==> src/rtl/reload_counter.sv <==
// Up/down counter with a reload register, auto-reload or one-shot terminal behaviour.
// Optional count prescaler enabled by defining RELOAD_CNT_PRESCALE_EN.
module reload_counter #(
    parameter int unsigned WIDTH    = 8,
    parameter int unsigned PRESCALE = 4
) (
    input  logic             clk,
    input  logic             reset,
    input  logic             en_i,
    input  logic             up_i,
    input  logic             mode_i,
    input  logic             load_i,
    input  logic [WIDTH-1:0] load_val_i,
    output logic [WIDTH-1:0] count_o,
    output logic             tc_o,
    output logic             busy_o
);

    typedef enum logic {
        RUN  = 1'b0,
        HALT = 1'b1
    } state_t;

    state_t           state_q, state_d;
    logic [WIDTH-1:0] count_q, count_d;
    logic [WIDTH-1:0] rld_q, rld_d;
    logic             tc_q, tc_d;
    logic             tick;
    logic             at_term;

`ifdef RELOAD_CNT_PRESCALE_EN
    localparam int unsigned PW = $clog2(PRESCALE);

    logic [PW-1:0] presc_q, presc_d;

    // A step happens only on the cycle the prescaler wraps.
    assign tick = (presc_q == PW'(PRESCALE - 1));

    always_comb begin
        presc_d = presc_q;
        if (load_i) begin
            presc_d = '0;
        end else if (state_q == RUN && en_i) begin
            presc_d = tick ? '0 : presc_q + PW'(1);
        end
    end

    always_ff @(posedge clk or posedge reset) begin
        if (reset) begin
            presc_q <= '0;
        end else begin
            presc_q <= presc_d;
        end
    end
`else
    logic unused_prescale;
    assign unused_prescale = ^PRESCALE;
    assign tick            = 1'b1;
`endif

    assign at_term = up_i ? (count_q == '1) : (count_q == '0);

    always_comb begin
        state_d = state_q;
        count_d = count_q;
        rld_d   = rld_q;
        tc_d    = 1'b0;
        if (load_i) begin
            rld_d   = load_val_i;
            count_d = load_val_i;
            state_d = RUN;
        end else if (state_q == RUN && en_i && tick) begin
            if (at_term) begin
                count_d = rld_q;
                tc_d    = 1'b1;
                if (mode_i) begin
                    state_d = HALT;
                end
            end else if (up_i) begin
                count_d = count_q + WIDTH'(1);
            end else begin
                count_d = count_q - WIDTH'(1);
            end
        end
    end

    always_ff @(posedge clk or posedge reset) begin
        if (reset) begin
            state_q <= RUN;
            count_q <= '0;
            rld_q   <= '0;
            tc_q    <= 1'b0;
        end else begin
            state_q <= state_d;
            count_q <= count_d;
            rld_q   <= rld_d;
            tc_q    <= tc_d;
        end
    end

    assign count_o = count_q;
    assign tc_o    = tc_q;
    assign busy_o  = (state_q == RUN);

endmodule
==> config.mk <==
export PLATFORM = ihp-sg13g2
export DESIGN_NAME = reload_counter
export DESIGN_NICKNAME = d
export VERILOG_FILES = /design/src/rtl/reload_counter.sv
export SDC_FILE = /design/constraint.sdc
export NUM_CORES = 1
export LEC_CHECK = 0
export BUFFER_PORTS_ARGS = -buffer_cell sg13g2_buf_4
export CAP_MARGIN = 5
export CORE_ASPECT_RATIO = 0.9
export CORE_UTILIZATION = 45
export DETAILED_ROUTE_END_ITERATION = 8
export GPL_ROUTABILITY_DRIVEN = 0
export PLACE_DENSITY_LB_ADDON = 0.15
export SETUP_SLACK_MARGIN = 0.1
export SYNTH_ARGS = -nofsm -noshare
export SYNTH_HDL_FRONTEND = slang
export SYNTH_SLANG_ARGS = --single-unit
==> constraint.sdc <==
create_clock -name clk -period 1.7 [get_ports clk]
set_clock_uncertainty 0.15 [all_clocks]
set_input_delay 0 -clock clk [delete_from_list [all_inputs] [get_ports clk]]
set_output_delay 0 -clock clk [all_outputs]
set_load 0.01 [all_outputs]
* Word level (Yosys, flattened, before mapping)
Index checks and enable logic that the tools add are counted.
** Cells by class
- Muxes and demuxes :: 12
- $mul :: 0
- Eq/ne operators :: 1
- Reductions and logical operators :: 6
- Div/mod/pow operators :: 0
- Add/subtract/negate cells :: 2
- Bitwise logic cells :: 1
- Order comparisons :: 0
- Shift-type cells :: 0
** Operator list (number)
- 2-to-1 mux 8 bit :: 4
- adder 8 x 1 -> 8 bit, second input constant :: 1
- == test 8 bit, second input constant :: 1
- logical NOT 8 bit :: 1
- 2-to-1 mux 1 bit :: 8
- subtractor 8 x 1 -> 8 bit, second input constant :: 1
- nonzero test 2 bit :: 3
- AND reduction 3 bit :: 1
- logical AND 1 bit :: 1
- NOT 1 bit :: 1
** Word-level totals
- RAM bits :: 0
- Flip-flop bits (word level) :: 18
- Input bits :: 14
- Memory bits (read-only) :: 0
- Bits in latches :: 0
- Logic and storage cells :: 26
- Output and inout port bits :: 10
- Memories :: 0

* Longest topological paths before layout
- Depth in word-level cells :: 5
- Mapped depth :: 6
- Depth with buffers taken out :: 5

* Worst setup path before layout
OpenSTA, ideal clock, no wires.
- Path type :: register -> register
- Start point :: register count_q[0] (netlist: count_o[0])
- End point :: register count_q[5] (netlist: count_o[5])
- Arrival time :: 0.925 ns
- Library setup time :: 0.138 ns
- Data required time :: 1.412 ns
- Period minus slack after synthesis :: 1.213 ns
- Path buffers :: 1
- Cell stages (with the launch flop) :: 7
- Path slack :: 0.487 ns
- Cells stage by stage :: dfrbpq_1 buf_8 or4_2 or4_1 o21ai_1 o21ai_1 a221oi_1
** Between the ends
- Longest elaborated chain between the ends :: 5
- Elaborated cells between the ends (all ways) :: 9
- Classes of those cells :: add/sub: 2; eq/ne: 1; mux: 5; reduce/logical: 1
** RTL lines
- from (decl) :: line 25 : logic [WIDTH-1:0] count_q, count_d;
- from (signal assigned) :: line 95 : count_q <= count_d;
- subtractor 8 x 1 -> 8 bit, or another cell as far along :: line 82 : count_d = count_q - WIDTH'(1);
- 2-to-1 mux 8 bit / 2-to-1 mux 1 bit (equally long branches) :: line 79, 61
- 2-to-1 mux 8 bit (*) :: line 73 : if (at_term) begin
- 2-to-1 mux 8 bit (*) :: line 72 : end else if (state_q == RUN && en_i && tick) begin
- 2-to-1 mux 8 bit (*) :: line 68 : if (load_i) begin
Mark *: on every way between the ends. The rest lies on a longest branch, timed or not. The select of a mux whose other input is x is not followed.
A chain may end at the register's enable or synchronous reset.

==> results.py <==
metrics = {
    "run_status": {
        "status": "finished clean",
    },
    "final_layout": {
        "antenna_cells": 0,
        "mostFrequentLayoutCells": "buf_4, o21ai_1, dfrbpq_1",
        "fin_util_pct": 62.3,
        "syn_to_final_growth_pct": 31.2,
        "final_common_cell": "buf_4",
        "fillers": 207,
        "finalNetCount": 184,
        "layout-drive-gt1-share_pct": 20.0,
    },
    "setup_path": {
        "worstPathMaxFanout": 8,
        "crit_top_cell": "dlygate4sd3_1",
        "r2r_start": "count_o[2]",
        "crit_type": "input pin to register",
        "slowest_delay_ps": 390,
        "reg2reg_slack_ps": 380,
        "cpMaxStageDelayCell": "dlygate4sd3_1",
        "timing.rr.end": "count_o[6]",
        "cpLargestDelayFamily": "buffers and inverters",
        "path_buf_inv": 5,
        "path_cells": "dlygate4sd3_1 > buf_4 > buf_1 > nand2_1 > dlygate4sd3_1 > o21ai_1 > dlygate4sd3_1",
        "crit_required_ps": 1620,
        "arrival_ps": 1470,
        "end_kind": "register",
        "critPathLaunchType": "input pin",
        "rr_worst_depth": 5,
    },
    "sta": {
        "finalSetupTns_ps": 0,
        "worstMarginPinSlew_ps": 280,
        "min_period_over_period_pct": 91.2,
        "report.final.slew_viol_count": 0,
        "min_period_ps": 1550,
        "hold_viol": 0,
        "setup_viol": 0,
        "rsz0062_at_grt": "no",
        "drv_fanout": 0,
        "slew_headroom_pct": 88.8,
        "max_freq_mhz": 645,
    },
    "global_routing": {
        "grt-ovfl-total": 0,
        "antenna_found_initial": 0,
        "track_usage_pct": 6.15,
        "grt_pass1_wl_um": 6890,
        "grt_max_degree": 9,
        "grt_pass1_vias": 1138,
    },
    "clock_tree": {
        "cts.reportedPaths.clkPinSlew_ps": 40,
        "clock_path_buffers": 2,
        "postCtsSetupRepairBufs": 0,
        "clock-sinks": 18,
        "worstSkewPairLatency_ps": 190,
        "cts_tree": "built",
        "h-tree-depth": 2,
        "cts_resized": 0,
        "numCtsBuffers": 5,
        "clockRootBuffer": "buf_4",
        "postCtsHoldBufs": 15,
    },
    "logic_synthesis": {
        "synth-warning-count": 1,
        "synth-compound-area-share_pct": 17.0,
        "ys_seq_elements": 18,
        "ys_seq_area_share_pct": 44.1,
        "netlist-cell-type-count": 31,
        "synth_comb_area_leader": "simple AND/OR/NAND/NOR gates",
        "netlist_area_sq_um": 2000,
        "dominantRegCellSynth": "dfrbpq_1",
        "synth-simple-area-share_pct": 18.2,
        "syn_inst": 120,
        "syn_area_per_cell_sq_um": 16.7,
        "synthesis.nets": 134,
        "synth_xor_area_share_pct": 3.63,
        "synthMuxAreaShare_pct": 7.26,
    },
    "placement": {
        "portBuffers": 23,
        "dp_hpwl_um": 2990,
    },
    "power": {
        "power_leakage_nw": 120,
        "power.density_nw_per_um2": 403,
        "ir_drop_mv": 3.06,
        "finalPower_mw": 1.06,
    },
    "die": {
        "n_tap_cell": 0,
        "die_h_um": 98.2,
        "coreArea_sq_um": 4210,
        "initial_core_util_pct": 47.5,
        "ioPinCount": 24,
        "die_area_sq_um": 10300,
        "dieWidth_um": 105,
        "fp-row-count": 16,
    },
    "route": {
        "antenna_left": 0,
        "drt_iter0_markers": 49,
        "dr.pass1.iters": 4,
        "viasPerCell": 6.00,
        "num_vias": 1020,
        "wirelength_um": 4020,
        "drc_errors": 0,
        "routedWlPerCell_um": 23.6,
    },
    "min_path": {
        "holdPathEnd": "rld_q[1]",
        "whs_path_depth": 2,
        "hp-start": "rld_q[1]",
        "hp-class": "register to register",
    },
    "run": {
        "max_cap_violations": 0,
    },
}
## metrics by stage
step / worst slack (ps) / hold slack [ps] / area, sq um / instances
after floorplan: 487 / -50.6 / 2000 / 120
after global placement: 455 / 19.0 / 2300 / 148
after detailed placement: 414 / 23.8 / 2300 / 148
after CTS: 185 / 151 / 2620 / 170
after global routing: 105 / 169 / 2620 / 170
final: 150 / 153 / 2620 / 170
## cells by family (layout without fill, tap and decap cells)
| logic type | Yosys count | in the layout |
|---|---|---|
| simple gates | 36 | 36 |
| compound gates | 33 | 33 |
| buf+inv | 20 | 70 |
| flops | 18 | 18 |
| mux | 8 | 8 |
| xor+xnor | 5 | 5 |
## worst max-delay path by stage
| stage | startpoint | endpoint | slack (ps) | cells past startpoint |
|---|---|---|---|---|
| final | load_i | rld_q[4] | 150 | 7 |
| after global routing | load_i | rld_q[4] | 100 | 7 |
| after detailed placement | count_o[2] | count_o[6] | 410 | 5 |
| after floorplan | count_o[0] | count_o[5] | 490 | 6 |
| after CTS | load_i | rld_q[4] | 180 | 7 |
| after global placement | count_o[2] | count_o[5] | 460 | 5 |
## final cells by class
class	instances	area [sq um]	area share (%)
Sequential cell	18	882	33.6
Clock buffer	5	72.6	2.77
Multi-Input combinational cell	82	920	35.1
Inverter	12	65.3	2.49
Timing Repair Buffer	51	673	25.7
Clock inverter	2	10.9	0.415
## worst min-delay path, stage by stage (launching register included)
cell and delay (ps):
dfrbpq_1 170, inv_1 40, o21ai_1 60
## state kept, by name (all words and copies together) (netlist names)
name,flops
tc_o,1
rld_q,8
count_o,8
state_q,1
## per-layer routing
layer / part of all wire (%) / track usage, % / wire [um]
Metal5: 0 / 0 / 0
Metal4: 2.3 / 0.192 / 91
Metal3: 44 / 9.91 / 1780
Metal2: 53 / 15.2 / 2150
## Yosys cell counts, types with 4 or more instances
| cell | n | share of area [%] |
|---|---|---|
| xnor2_1 | 5 | 3.6 |
| mux2_1 | 8 | 7.3 |
| a22oi_1 | 5 | 2.7 |
| o21ai_1 | 19 | 8.6 |
| inv_1 | 12 | 3.3 |
| nand2_1 | 9 | 3.3 |
| nor2_1 | 4 | 1.5 |
| a221oi_1 | 4 | 2.9 |
| dfrbpq_1 | 18 | 44 |
| buf_8 | 4 | 4.7 |
## where the power goes
| part | switching [mW] | internal (mW) |
|---|---|---|
| clock network | 0.106 | 0.112 |
| registers | 0.0265 | 0.612 |
| logic | 0.0901 | 0.112 |
| total | 0.222 | 0.836 |
Power figures use the tool's default switching activity.
